### config.mk
export PLATFORM = ihp-sg13g2
export DESIGN_NAME = conn_setup_issuer
export DESIGN_NICKNAME = d
export VERILOG_FILES = /design/src/rtl/conn_setup_issuer_pkg.sv /design/src/rtl/conn_setup_issuer_timer.sv /design/src/rtl/conn_setup_issuer.sv
export SDC_FILE = /design/constraint.sdc
export NUM_CORES = 1
export LEC_CHECK = 0
export ABC_AREA = 0
export BUFFER_PORTS_ARGS = -buffer_cell sg13g2_buf_2
export CORE_MARGIN = 18
export CORE_UTILIZATION = 60
export DETAILED_ROUTE_END_ITERATION = 6
export HOLD_SLACK_MARGIN = 0.08
export PLACE_DENSITY = 0.83
export SETUP_SLACK_MARGIN = 0.2
export SLEW_MARGIN = 20
export SYNTH_ARGS = -nofsm -noshare
export SYNTH_HDL_FRONTEND = slang
export SYNTH_HIERARCHICAL = 1
export SYNTH_SLANG_ARGS = --single-unit
export TNS_END_PERCENT = 30
### constraint.sdc
create_clock -name clk -period 4.95 [get_ports clk]
set_clock_uncertainty 0.15 [all_clocks]
set_input_delay 0.99 -clock clk [delete_from_list [all_inputs] [get_ports clk]]
set_output_delay 0.99 -clock clk [all_outputs]
set_load 0.005 [all_outputs]
### src/rtl/conn_setup_issuer_pkg.sv
// NIC connection-setup definitions shared between the host-side issuer and
// the rpc block's setup parser. Frame, command and status layouts match the
// rpc block; ConnSetupReq and the completion codes belong to the issuer.
package nic_defs;

   // Setup-parser command codes; 0 is the idle/no-command value.
   typedef enum logic [2:0] {
      setUpNone         = 3'd0,
      setUpConnId       = 3'd1,
      setUpOpen         = 3'd2,
      setUpDestIPv4     = 3'd3,
      setUpDestPort     = 3'd4,
      setUpClientFlowId = 3'd5,
      setUpEnable       = 3'd6
   } ConnSetupCmd;

   typedef struct packed {
      ConnSetupCmd cmd;
      logic [31:0] data;
   } ConnSetupFrame;

   typedef struct packed {
      logic valid;
      logic error;
   } ConnSetupStatus;

   typedef struct packed {
      logic [31:0] conn_id;
      logic        open;
      logic [31:0] dest_ip;
      logic [15:0] dest_port;
      logic [15:0] client_flow_id;
   } ConnSetupReq;

   typedef enum logic [1:0] {
      CSI_OK      = 2'd0,
      CSI_NIC_ERR = 2'd1,
      CSI_TIMEOUT = 2'd2
   } done_status_t;

   // Shared wait timer width; gap waits are clamped to an 8-bit range.
   localparam int CSI_TMR_W   = 32;
   localparam int CSI_GAP_MAX = 255;

   function automatic ConnSetupFrame mk_frame(input ConnSetupCmd cmd,
                                              input logic [31:0] data);
      ConnSetupFrame f;
      f.cmd  = cmd;
      f.data = data;
      return f;
   endfunction

endpackage

### src/rtl/conn_setup_issuer_timer.sv
// Load/count/expire down-counter. Used for inter-frame gaps and for the
// status timeout; expired is high whenever the count sits at zero.
module conn_setup_timer
   import nic_defs::*;
#(
   parameter int W = CSI_TMR_W
) (
   input  logic         clk,
   input  logic         reset,
   input  logic         load,
   input  logic [W-1:0] load_val,
   input  logic         en,
   output logic         expired
);

   logic [W-1:0] cnt;

   // Load has priority; counting stops at zero.
   always_ff @(posedge clk) begin
      if (reset)
         cnt <= '0;
      else if (load)
         cnt <= load_val;
      else if (en && cnt != '0)
         cnt <= cnt - 1'b1;
   end

   assign expired = (cnt == '0);

endmodule

### src/rtl/conn_setup_issuer.sv
// Host-side connection-setup initiator. Turns one open/close request into
// the ordered ConnSetupFrame sequence, waits for ConnSetupStatus and emits a
// single completion (OK / NIC_ERROR / TIMEOUT).
// Optional: define CONN_SETUP_RETRY_EN to resend the whole sequence after a
// timeout, up to MAX_RETRIES extra attempts.
module conn_setup_issuer
   import nic_defs::*;
#(
   parameter int NIC_ID         = 0,
   parameter int TIMEOUT_CYCLES = 1024,
   parameter int FRAME_GAP      = 0,
   parameter int MAX_RETRIES    = 2
) (
   input  logic           clk,
   input  logic           reset,
   input  logic           req_valid,
   output logic           req_ready,
   input  ConnSetupReq    req_in,
   output logic           conn_setup_en_out,
   output ConnSetupFrame  conn_setup_frame_out,
   input  ConnSetupStatus conn_setup_status_in,
   output logic           done_valid,
   output logic [31:0]    done_conn_id,
   output logic [1:0]     done_status,
   output logic           busy
);

   // A zero-cycle timeout cannot be expressed by the wait state.
   if (TIMEOUT_CYCLES < 1 || MAX_RETRIES < 0 || FRAME_GAP < 0) begin : g_cfg_err
      $error("conn_setup_issuer[%0d]: bad parameters (TIMEOUT_CYCLES >= 1 required)", NIC_ID);
   end

   localparam int GAP_SAT = (FRAME_GAP > CSI_GAP_MAX) ? CSI_GAP_MAX : FRAME_GAP;
   // Timer is loaded with N-1 so it spends exactly N cycles before expiring.
   localparam logic [CSI_TMR_W-1:0] GAP_LOAD = CSI_TMR_W'(GAP_SAT - 1);
   localparam logic [CSI_TMR_W-1:0] TO_LOAD  = CSI_TMR_W'(TIMEOUT_CYCLES - 1);

   typedef enum logic [3:0] {
      S_IDLE, S_CONN_ID, S_OPEN, S_DEST_IP, S_DEST_PORT, S_FLOW_ID,
      S_ENABLE, S_GAP, S_WAIT_STATUS, S_RESP
   } state_t;

   state_t         state, state_d, gap_ret, gap_ret_d, frame_nxt;
   ConnSetupReq    req_q;
   ConnSetupFrame  frame_q, frame_d;
   logic           en_q, en_d;
   logic           done_q, done_d;
   logic [31:0]    done_id_q;
   done_status_t   done_st_q, done_st_d;
   logic           accept;
   logic           tmr_load, tmr_en, tmr_expired;
   logic [CSI_TMR_W-1:0] tmr_val;
`ifdef CONN_SETUP_RETRY_EN
   localparam logic [7:0] RETRY_LIM = 8'(MAX_RETRIES);
   logic [7:0] retry_cnt;
   logic       retry_inc;
`endif

   conn_setup_timer #(.W(CSI_TMR_W)) u_timer (
      .clk      (clk),
      .reset    (reset),
      .load     (tmr_load),
      .load_val (tmr_val),
      .en       (tmr_en),
      .expired  (tmr_expired)
   );

   assign tmr_en = (state == S_GAP) || (state == S_WAIT_STATUS);

   // State register.
   always_ff @(posedge clk) begin
      if (reset)
         state <= S_IDLE;
      else
         state <= state_d;
   end

   // Next state, frame contents, timer loads and completion decode.
   always_comb begin
      state_d   = state;
      gap_ret_d = gap_ret;
      frame_nxt = S_IDLE;
      en_d      = 1'b0;
      frame_d   = '0;
      done_d    = 1'b0;
      done_st_d = CSI_OK;
      tmr_load  = 1'b0;
      tmr_val   = '0;
      accept    = 1'b0;
`ifdef CONN_SETUP_RETRY_EN
      retry_inc = 1'b0;
`endif
      case (state)
         S_IDLE: begin
            if (req_valid) begin
               accept  = 1'b1;
               state_d = S_CONN_ID;
            end
         end
         S_CONN_ID: begin
            en_d      = 1'b1;
            frame_d   = mk_frame(setUpConnId, req_q.conn_id);
            frame_nxt = S_OPEN;
         end
         S_OPEN: begin
            en_d      = 1'b1;
            frame_d   = mk_frame(setUpOpen, {31'd0, req_q.open});
            // A close only needs the id and the enable.
            frame_nxt = req_q.open ? S_DEST_IP : S_ENABLE;
         end
         S_DEST_IP: begin
            en_d      = 1'b1;
            frame_d   = mk_frame(setUpDestIPv4, req_q.dest_ip);
            frame_nxt = S_DEST_PORT;
         end
         S_DEST_PORT: begin
            en_d      = 1'b1;
            frame_d   = mk_frame(setUpDestPort, {16'd0, req_q.dest_port});
            frame_nxt = S_FLOW_ID;
         end
         S_FLOW_ID: begin
            en_d      = 1'b1;
            frame_d   = mk_frame(setUpClientFlowId, {16'd0, req_q.client_flow_id});
            frame_nxt = S_ENABLE;
         end
         S_ENABLE: begin
            en_d      = 1'b1;
            frame_d   = mk_frame(setUpEnable, 32'd0);
            frame_nxt = S_WAIT_STATUS;
         end
         S_GAP: begin
            if (tmr_expired)
               state_d = gap_ret;
         end
         S_WAIT_STATUS: begin
            // Status is checked first so it wins over a same-cycle expiry.
            if (conn_setup_status_in.valid) begin
               state_d   = S_RESP;
               done_d    = 1'b1;
               done_st_d = conn_setup_status_in.error ? CSI_NIC_ERR : CSI_OK;
            end else if (tmr_expired) begin
`ifdef CONN_SETUP_RETRY_EN
               if (retry_cnt < RETRY_LIM) begin
                  retry_inc = 1'b1;
                  state_d   = S_CONN_ID;
               end else begin
                  state_d   = S_RESP;
                  done_d    = 1'b1;
                  done_st_d = CSI_TIMEOUT;
               end
`else
               state_d   = S_RESP;
               done_d    = 1'b1;
               done_st_d = CSI_TIMEOUT;
`endif
            end
         end
         S_RESP: state_d = S_IDLE;
         default: state_d = S_IDLE;
      endcase

      // Every frame state leaves after one cycle: straight on, via the gap
      // state, or into the status wait (no gap after the enable frame).
      if (en_d) begin
         if (frame_nxt == S_WAIT_STATUS) begin
            state_d  = S_WAIT_STATUS;
            tmr_load = 1'b1;
            tmr_val  = TO_LOAD;
         end else if (GAP_SAT > 0) begin
            state_d   = S_GAP;
            gap_ret_d = frame_nxt;
            tmr_load  = 1'b1;
            tmr_val   = GAP_LOAD;
         end else begin
            state_d = frame_nxt;
         end
      end
   end

   // Request latch, registered frame/done outputs and gap return state.
   always_ff @(posedge clk) begin
      if (reset) begin
         req_q     <= '0;
         gap_ret   <= S_IDLE;
         frame_q   <= '0;
         en_q      <= 1'b0;
         done_q    <= 1'b0;
         done_id_q <= '0;
         done_st_q <= CSI_OK;
      end else begin
         if (accept)
            req_q <= req_in;
         gap_ret <= gap_ret_d;
         frame_q <= frame_d;
         en_q    <= en_d;
         done_q  <= done_d;
         if (done_d) begin
            done_id_q <= req_q.conn_id;
            done_st_q <= done_st_d;
         end
      end
   end

`ifdef CONN_SETUP_RETRY_EN
   // Attempt counter, restarted with every accepted request.
   always_ff @(posedge clk) begin
      if (reset || accept)
         retry_cnt <= '0;
      else if (retry_inc)
         retry_cnt <= retry_cnt + 1'b1;
   end
`endif

   assign req_ready            = (state == S_IDLE);
   assign busy                 = (state != S_IDLE);
   assign conn_setup_en_out    = en_q;
   assign conn_setup_frame_out = frame_q;
   assign done_valid           = done_q;
   assign done_conn_id         = done_id_q;
   assign done_status          = done_st_q;

endmodule

After elaboration in Yosys (flattened, before gate mapping). Cells that the tools add are included.

Register bits after elaboration: 204.

Reductions and logical operators: 9. Multiplexer cells: 26. Add/sub/neg operators: 1. Equal/unequal tests: 13.

Operators by type and width (number): one-hot mux 35 bit (6 select lines) (1); 2-to-1 mux 32 bit (2); zero test 32 bit (1); nonzero test 32 bit (1); subtractor 32 x 1 -> 32 bit (second input constant) (1); 2-to-1 mux 4 bit (6); one-hot mux 4 bit (6 select lines) (1); 2-to-1 mux 10 bit (2); equality test 4 x 3 -> 1 bit (second input constant) (4); one-hot mux 4 bit (4 select lines) (1); 2-to-1 mux 1 bit (9); equality test 4 x 2 -> 1 bit (second input constant) (2); equality test 4 bit (second input constant) (2); 2-to-1 mux 2 bit (3); OR reduction 6 bit (1); equality test 4 x 1 -> 1 bit (second input constant) (1); zero test 4 bit (1); inequality test 4 bit (second input constant) (1); AND reduction 4 bit (1); nonzero test 4 bit (1); 2-to-1 mux 3 bit (1); inequality test 3 x 2 -> 1 bit (second input constant) (1); inequality test 3 bit (second input constant) (1); inequality test 2 x 1 -> 1 bit (second input constant) (1); 3 further kinds (3).

Logic depth before layout (Yosys ltp). Gate-level depths: netlist (run 1).

Word-level depth: 6. Gate-level depth with buffers: 11. Mapped depth without buffers: 8.

Cells and area by module. The synthesis (run 1) kept the hierarchy.

By module, submodules not included: conn_setup_issuer (cells an instance 798, area an instance 14445.2 um^2, instances 1); conn_setup_timer (cells an instance 231, area an instance 3623.3 um^2, instances 1).

Worst setup path after synthesis (run 1). No wires, ideal clock.

Path type: input to register. From: in reset. To: reg frame_q (netlist bit conn_setup_frame_out[2]). Stages on the path: 7. Data required time: 4.677 ns. Setup time: 0.123 ns. Arrival: 1.598 ns. Path slack: 3.079 ns. Path through: buf_2 or2_1 buf_1 nand2b_1 buf_2 buf_2 nor2_1.

RTL lines: start: declaration (RTL line conn_setup_issuer.sv:15) `input logic reset,`; end signal: assignment (RTL line conn_setup_issuer.sv:194) `frame_q <= frame_d;`; end: declaration (RTL line conn_setup_issuer.sv:45) `ConnSetupFrame frame_q, frame_d;`.

Worst setup path in the final report (run 1).
From: reg u_timer.cnt[21]. To: reg done_id_q[31] (netlist: done_conn_id[31]).

Cells in the longest elaborated chain, start to end: 4.

RTL lines: start: declaration (RTL line conn_setup_issuer_timer.sv:16) `logic [W-1:0] cnt;`; start signal: assignment (RTL line conn_setup_issuer_timer.sv:23) `cnt <= load_val;`; start signal: assignment (RTL line conn_setup_issuer_timer.sv:25) `cnt <= cnt - 1'b1;`; zero test 32 bit (RTL line conn_setup_issuer_timer.sv:28) `assign expired = (cnt == '0);`; via tmr_expired (RTL line conn_setup_issuer.sv:51) `logic tmr_load, tmr_en, tmr_expired;`; 2-to-1 mux 1 bit (RTL line conn_setup_issuer.sv:141) `end else if (tmr_expired) begin`; 2-to-1 mux 1 bit (RTL line conn_setup_issuer.sv:137) `if (conn_setup_status_in.valid) begin`; 2-to-1 mux 1 bit (RTL line conn_setup_issuer.sv:93) `case (state)`; end signal: assignment (RTL line conn_setup_issuer.sv:198) `done_id_q <= req_q.conn_id;`; end: declaration (RTL line conn_setup_issuer.sv:48) `logic [31:0] done_id_q;`.

The timed path passes the listed nets, and every way through them passes these cells. A chain may end at the register's enable or synchronous reset.

==> parameters.txt, run 1 <==
Parameter                              Value

Yosys
  Count of different cell masters after synthesis    39
  Most used flip-flop cell after synthesis    sg13g2_dfrbpq_1
  Post-Synthesis Mean Instance Area    roughly 18 sq um
  Library cell with the highest instance count after synthesis    sg13g2_nand2_1
  Library cell with the largest summed area after synthesis    sg13g2_dfrbpq_1
  Netlist Area Pre-Place    roughly 18000 sq um
  Count of mapped cells out of synthesis    roughly 1000
  Share of synthesized area occupied by flip-flops and latches    between 50% and 60%
  Count of state elements after synthesis    about 200
  Synthesis warning total    4
  Most frequent cells after synthesis    sg13g2_nand2_1, sg13g2_dfrbpq_1, sg13g2_a21oi_1
  Cell types occupying the most area after synthesis    sg13g2_dfrbpq_1, sg13g2_nand2_1, sg13g2_a21oi_1
  Area share of the largest cell type after synthesis    55.3%

Timing
  Number of hold violations in the final report    0
  Final setup vio count    0
  Number of max-fanout violations in the final report    0
  Normalized max-slew margin    between 80% and 90%
  Final worst path period need    2450 ps
  Setup repair after global routing missed its margin    no
  Actual slew at the worst max-slew pin    between 300 and 400 ps
  Total negative slack for setup checks    0 ps
  Post-layout worst setup margin    2500 ps
  Number of pins with negative max-slew slack in the final report    0
  Max Clk Rate    409 MHz
  Fraction of the cycle the final worst path needs    between 40% and 50%

Setup path
  Cell family with the largest share of critical-path delay    simple AND/OR/NAND/NOR gates
  Maximum fanout along the worst path    8
  Most frequent cell on the critical path    sg13g2_buf_1
  Biggest cell delay along the critical path    roughly 300 ps
  Endpoint kind of the worst setup timing path    flip-flop
  Data required time of the critical path    4970 ps
  Worst setup path category    reg -> reg
  Arrival time at the worst endpoint    ~2500 ps
  Buffers & Inverters on Critical Path    4
  Startpoint class of the critical path    flip-flop
  CP Cell Sequence    nor4_2, and4_1, nand4_1, inv_4, or2_1, and3_1, buf_1, buf_1, buf_1, nand2_1, a21oi_1
  Critical Path Slowest Stage Cell    sg13g2_nor4_2
  Register-to-register setup slack    between 2000 and 3000 ps

Clock network
  Post-CTS Repair Setup Buffers    0
  Clk pin slew, worst setup/hold paths    approximately 30 ps
  Clk Latency, worst-skew pair    roughly 300 ps
  Number of clock buffers inserted by TritonCTS    31
  Bufs on Longest Clock Path    3
  Post-cts sizing count    0
  Deepest level of the CTS H-tree    2
  Total of hold buffers inserted after clock tree synthesis    0
  Clock root buffer    sg13g2_buf_8
  CTS tree    done
  CTS Sinks    204

Placed design
  Final GP Congestion    between 0.5 and 0.6
  Total of buffers placed on input and output ports    174
  Final HPWL DP    just over 30000 um
  Placement Setup Slack    2450 ps

Global route
  Pin count of the biggest net entering global routing    9
  GRT Overall Usage    a little under an eighth
  GRT overflow    0
  Antenna violations before repair    0
  Via count of the first global-routing pass    around 8500
  Wire length of the first global-routing pass    a little under 60000 um

Layout
  Number of diodes added for antenna fixing    0
  FF+latch area    9990 sq um
  Area growth from synthesis to final layout    23.5%
  Fraction of layout instances using a drive strength above 1    between 10% and 20%
  Post-layout nets    approximately 1600
  Multi-input logic area    about 6900 sq um
  Fillers    roughly 1300

Drt
  Number of detailed-routing iterations run before antenna repair    4
  Initial detailed-routing violation count    around 580
  DRC violation count after routing    0
  Via density per instance    about 5.6
  Number of routed nets with antenna violations    0
  Overall via count from detail_route    ~8300
  DR WL/cell    26.0 um
  Post-detailed-routing wire length    slightly below 40000 um

Pwr
  Total power per unit cell area    roughly 230 nW/um^2
  Max IR drop VDD    4.10 mV
  Cell leakage power    577 nW

Die
  # IOs    approximately 180
  DIE WIDTH    roughly 210 um
  Height of the die    approximately 210 um
  Initial core utilization    between 60% and 70%
  Total core area    just under 30000 sq um
  Core Rows    between 40 and 50
  Tap Count    0
  Die Outline Area    43900 sq um

Worst hold path
  Worst min path class    reg -> reg

Outcome
  Outcome    completed

Flow run
  Max-cap check violation count    0
where the power goes:
| group | internal (mW) | switching, mW |
|---|---|---|
| logic | 0.360 | 0.668 |
| clock network | 0.893 | 0.475 |
| registers | 2.53 | 0.0977 |
| total | 3.78 | 1.24 |
layout by cell type (no fill, tap or decap), types with 3 or more instances in the layout:
cell type	count
sg13g2_nand4_1	8
sg13g2_or2_1	4
sg13g2_or4_1	3
sg13g2_buf_1	100
sg13g2_tiehi	204
sg13g2_and4_1	3
sg13g2_o21ai_1	29
sg13g2_nor2_1	59
sg13g2_nor2b_1	8
sg13g2_nor4_1	6
sg13g2_nand3b_1	19
sg13g2_a21oi_2	30
sg13g2_and3_1	5
sg13g2_nand2b_1	7
sg13g2_a22oi_1	28
sg13g2_buf_2	174
sg13g2_nand3_1	12
sg13g2_a21oi_1	138
sg13g2_and2_1	10
sg13g2_tielo	22
sg13g2_buf_8	5
sg13g2_nor4_2	7
sg13g2_nand2_2	30
sg13g2_nor3_1	15
sg13g2_mux2_1	16
sg13g2_xor2_1	10
sg13g2_inv_1	19
sg13g2_dfrbpq_1	204
sg13g2_buf_16	28
sg13g2_nand2_1	240
sg13g2_xnor2_1	7
sg13g2_a221oi_1	19
worst reg2reg max path, delay by kind of cell (launching register included):
kind                   cells  stage delay (ps)
AND/OR/NAND/NOR            6             1210
flip-flops                 1              220
AO/OA/AOI/OAI              1               90
buffers and inverters      4              660
through the flow:
stage / power (mW) / hold slack, ps / utilization [%] / instance area, sq um / instances
finish: 5.03 / 145 / 75.7 / 22300 / 1478
global route: 5.20 / 157 / 75.7 / 22300 / 1478
global placement: 3.63 / 136 / 71.0 / 20900 / 1444
floorplan: 3.49 / 119 / - / 19700 / 1252
CTS: 5.02 / 146 / 75.7 / 22300 / 1478
detailed placement: 3.65 / 138 / 71.0 / 20900 / 1444
kinds of logic (layout without fill, tap and decap cells):
| group | after synthesis | after routing | share of synthesized area, % |
|---|---|---|---|
| AND/OR/NAND/NOR | 442 | 442 | 20.9 |
| XOR/XNOR | 17 | 17 | 1.37 |
| flip-flops | 204 | 204 | 55.3 |
| other | 3 | 226 | 0.121 |
| AO/OA/AOI/OAI | 245 | 245 | 14.1 |
| buffers and inverters | 102 | 328 | 6.59 |
| multiplexers | 16 | 16 | 1.61 |
sequential cells by signal, indices dropped and copies added, names as in the netlist:
signal,flops
req_q,97
done_conn_id,32
conn_setup_en_out,1
done_valid,1
conn_setup_frame_out,35
state,4
u_timer/cnt,32
done_status,2
layout make-up:
cell class / instances / area share [%]
Timing Repair Buffer: 274 / 10.3
Sequential cell: 204 / 44.8
Multi-Input combinational cell: 720 / 30.8
Tie cell: 226 / 7.35
Inverter: 20 / 0.512
Clock inverter: 1 / 0.0488
Clock buffer: 33 / 6.22
layer usage:
layer	up-vias	wire length [um]	track usage, %	share of wire [%]
Metal1	4330	-	-	-
Metal2	3773	20900	30.0	54
Metal3	233	16200	16.9	42
Metal4	2	1370	0.230	3.6
Metal5	-	5	0	0.013
path summary, 6_finish.rpt:
kind	start	end	cells after the start
worst max register to register	u_timer/cnt[21]$_SDFFE_PP0P_	done_conn_id[31]$_SDFFE_PP0P_	11
worst min register to register	done_status[1]$_SDFFE_PP0P_	done_status[1]$_SDFFE_PP0P_	2
worst max-delay path	u_timer/cnt[21]$_SDFFE_PP0P_	done_conn_id[31]$_SDFFE_PP0P_	11
worst min-delay path	done_status[1]$_SDFFE_PP0P_	done_status[1]$_SDFFE_PP0P_	2
Power figures use the tool's default switching activity.
==> run 2: changes to the inputs <==
--- a/config.mk
+++ b/config.mk
@@ -8,10 +8,10 @@
 export ABC_AREA = 0
 export BUFFER_PORTS_ARGS = -buffer_cell sg13g2_buf_2
 export CORE_MARGIN = 18
-export CORE_UTILIZATION = 60
+export CORE_UTILIZATION = 57
 export DETAILED_ROUTE_END_ITERATION = 6
 export HOLD_SLACK_MARGIN = 0.08
-export PLACE_DENSITY = 0.83
+export PLACE_DENSITY = 0.8
 export SETUP_SLACK_MARGIN = 0.2
 export SLEW_MARGIN = 20
 export SYNTH_ARGS = -nofsm -noshare
==> constraint.sdc (replaced) <==
create_clock -name clk -period 2.37 [get_ports clk]
set_clock_uncertainty 0.15 [all_clocks]
set_input_delay 0.474 -clock clk [delete_from_list [all_inputs] [get_ports clk]]
set_output_delay 0.474 -clock clk [all_outputs]
set_load 0.005 [all_outputs]
==> parameters.txt, run 2 (synthesis gave the netlist of run 1 again) <==
Parameter                              Value

Outcome
  Outcome    completed

Clock network
  Number of clock buffers inserted by TritonCTS    31
  Clk Latency, worst-skew pair    300 ps
  Bufs on Longest Clock Path    3
  Clock root buffer    sg13g2_buf_8
  Clk pin slew, worst setup/hold paths    roughly 30 ps
  CTS Sinks    just over 200
  CTS tree    done
  Deepest level of the CTS H-tree    2

Layout
  Fraction of layout instances using a drive strength above 1    between 10% and 20%
  Number of flip-flops in the largest register    97
  Top register by number of flip-flops    req_q
  Number of diodes added for antenna fixing    0
  Commonest non-fill, non-tap cell in the layout    sg13g2_nand2_1
  Area growth from synthesis to final layout    24.4%
  Fillers    approximately 1400
  Highest-count cells in the layout ignoring fill and taps    sg13g2_nand2_1, sg13g2_dfrbpq_1, sg13g2_tiehi, sg13g2_buf_2, sg13g2_a21oi_1
  Post-layout nets    roughly 1600
  Layout Cell Area excl Fill    approximately 22000 sq um

Placed design
  Final GP Congestion    between 0.5 and 0.6
  Placed cell areas    between 20000 and 25000 sq um
  Final HPWL DP    roughly 29000 um
  Total of buffers placed on input and output ports    approximately 170

Die
  Height of the die    214 um
  # IOs    about 180
  DIE WIDTH    roughly 210 um
  Tap Count    0
  Die Outline Area    45800 sq um
  Core Rows    46
  Total core area    between 30000 and 40000 sq um
  Initial core utilization    between 50% and 60%

Timing
  Number of max-fanout violations in the final report    0
  Number of hold violations in the final report    0
  Setup repair after global routing missed its margin    no
  Number of pins with negative max-slew slack in the final report    0
  Final worst path period need    1990 ps
  Actual slew at the worst max-slew pin    421 ps
  Normalized max-slew margin    83.2%
  Max Clk Rate    between 500 and 600 MHz
  Final setup vio count    0
  Fraction of the cycle the final worst path needs    84.1%
  Total negative slack for setup checks    0 ps

Worst hold path
  Worst min path class    reg -> reg
  Startpoint of the tightest hold check path    req_q[34]$_SDFFE_PP0P_

Drt
  DRC violation count after routing    0
  DR WL/cell    roughly 25 um
  Length of routed wiring on Metal2    between 15000 and 20000 um
  Via density per instance    between 5 and 6
  Overall via count from detail_route    ~8400
  Routed wire length on Metal3    ~16000 um
  Initial detailed-routing violation count    about 430
  Number of routed nets with antenna violations    0
  Number of detailed-routing iterations run before antenna repair    5
  Metal4 wire length    1510 um
  Post-detailed-routing wire length    around 37000 um

Setup path
  Start point of the critical path    u_timer/cnt[27]$_SDFFE_PP0P_
  Worst setup path category    reg -> reg
  R2r startpoint    u_timer/cnt[27]$_SDFFE_PP0P_
  Critical Path Slowest Stage Cell    sg13g2_and4_1
  Startpoint class of the critical path    flip-flop
  Most frequent cell on the critical path    sg13g2_buf_1
  Endpoint kind of the worst setup timing path    flip-flop
  CP Cell Sequence    nor4_2, and4_1, nand4_1, buf_4, inv_4, or2_1, and3_2, buf_1, buf_1, nand2_1, a21oi_1
  Biggest cell delay along the critical path    270 ps
  Maximum fanout along the worst path    8
  Buffers & Inverters on Critical Path    4
  Cell family with the largest share of critical-path delay    simple AND/OR/NAND/NOR gates
  Data required time of the critical path    2390 ps
  Arrival time at the worst endpoint    about 2000 ps

Global route
  Antenna violations before repair    0
  GRT Overall Usage    between 10% and 20%
  Wire length of the first global-routing pass    ~57000 um
  Pin count of the biggest net entering global routing    9
  Via count of the first global-routing pass    about 8500
  GRT overflow    0

Pwr
  Cell leakage power    roughly 650 nW
  Max IR drop VDD    22.1 mV
  Total power per unit cell area    ~470 nW/um^2

Flow run
  Max-cap check violation count    0
[run 2: cell count changes in the layout (fill, tap and decap cells not counted)]
cell           delta
sg13g2_and3_1     -1
sg13g2_nor3_2     +1
sg13g2_buf_1      +9
sg13g2_buf_2      +4
sg13g2_nor3_1     -1
sg13g2_buf_4      +4
sg13g2_and3_2     +1
[run 2: final timing paths]
check	endpoint	slack, ps	cells after the start
max	done_conn_id[24]$_SDFFE_PP0P_	380	11
min	req_q[34]$_SDFFE_PP0P_	150	2
max reg2reg	done_conn_id[24]$_SDFFE_PP0P_	380	11
min reg2reg	req_q[34]$_SDFFE_PP0P_	150	2
[run 2: per-layer routing]
layer	part of all wire, %	GRT usage [%]	vias up
Metal1	-	-	4365
Metal2	53	27.5	3789
Metal3	43	16.4	240
Metal4	4.1	0.184	2
Metal5	0.043	0	-
[run 2: layout make-up]
type | instances | area [sq um] | share of cell area (%)
flip-flops and latches | 204 | 9990 | 44.5
multi-input cells | 720 | 6870 | 30.6
repair buffers | 291 | 2460 | 11.0
tie cells | 226 | 1640 | 7.30
clock buffers | 33 | 1390 | 6.17
inverters | 20 | 114 | 0.508
clock inverters | 1 | 10.9 | 0.0484
[run 2: what timing repair did]
action                                  4_1_cts  5_1_grt
hold buffers                                  0        0
setup buffers                                 0        2
endpoints found under the setup margin        0       32
resized for setup                             0        2
[run 2: tightest hold or removal path, cell delays in order, from the launching register on]
cell and delay (ps):
sg13g2_dfrbpq_1 180, sg13g2_nand2_1 30, sg13g2_a21oi_1 50
[run 2: report_power, final]
part / internal (mW) / switching [mW]
combinational: 0.811 / 1.44
sequential: 5.29 / 0.189
clock: 1.86 / 0.986
[run 2: stage by stage]
stage	power (mW)	hold WS, ps	instances	utilization, %	worst slack (ps)
floorplan	7.28	119	1252	-	617
global placement	7.64	136	1459	68.2	357
detailed placement	7.69	140	1459	68.2	257
CTS	10.5	147	1493	72.7	229
global route	11.0	150	1495	72.8	238
finish	10.6	147	1495	72.8	376
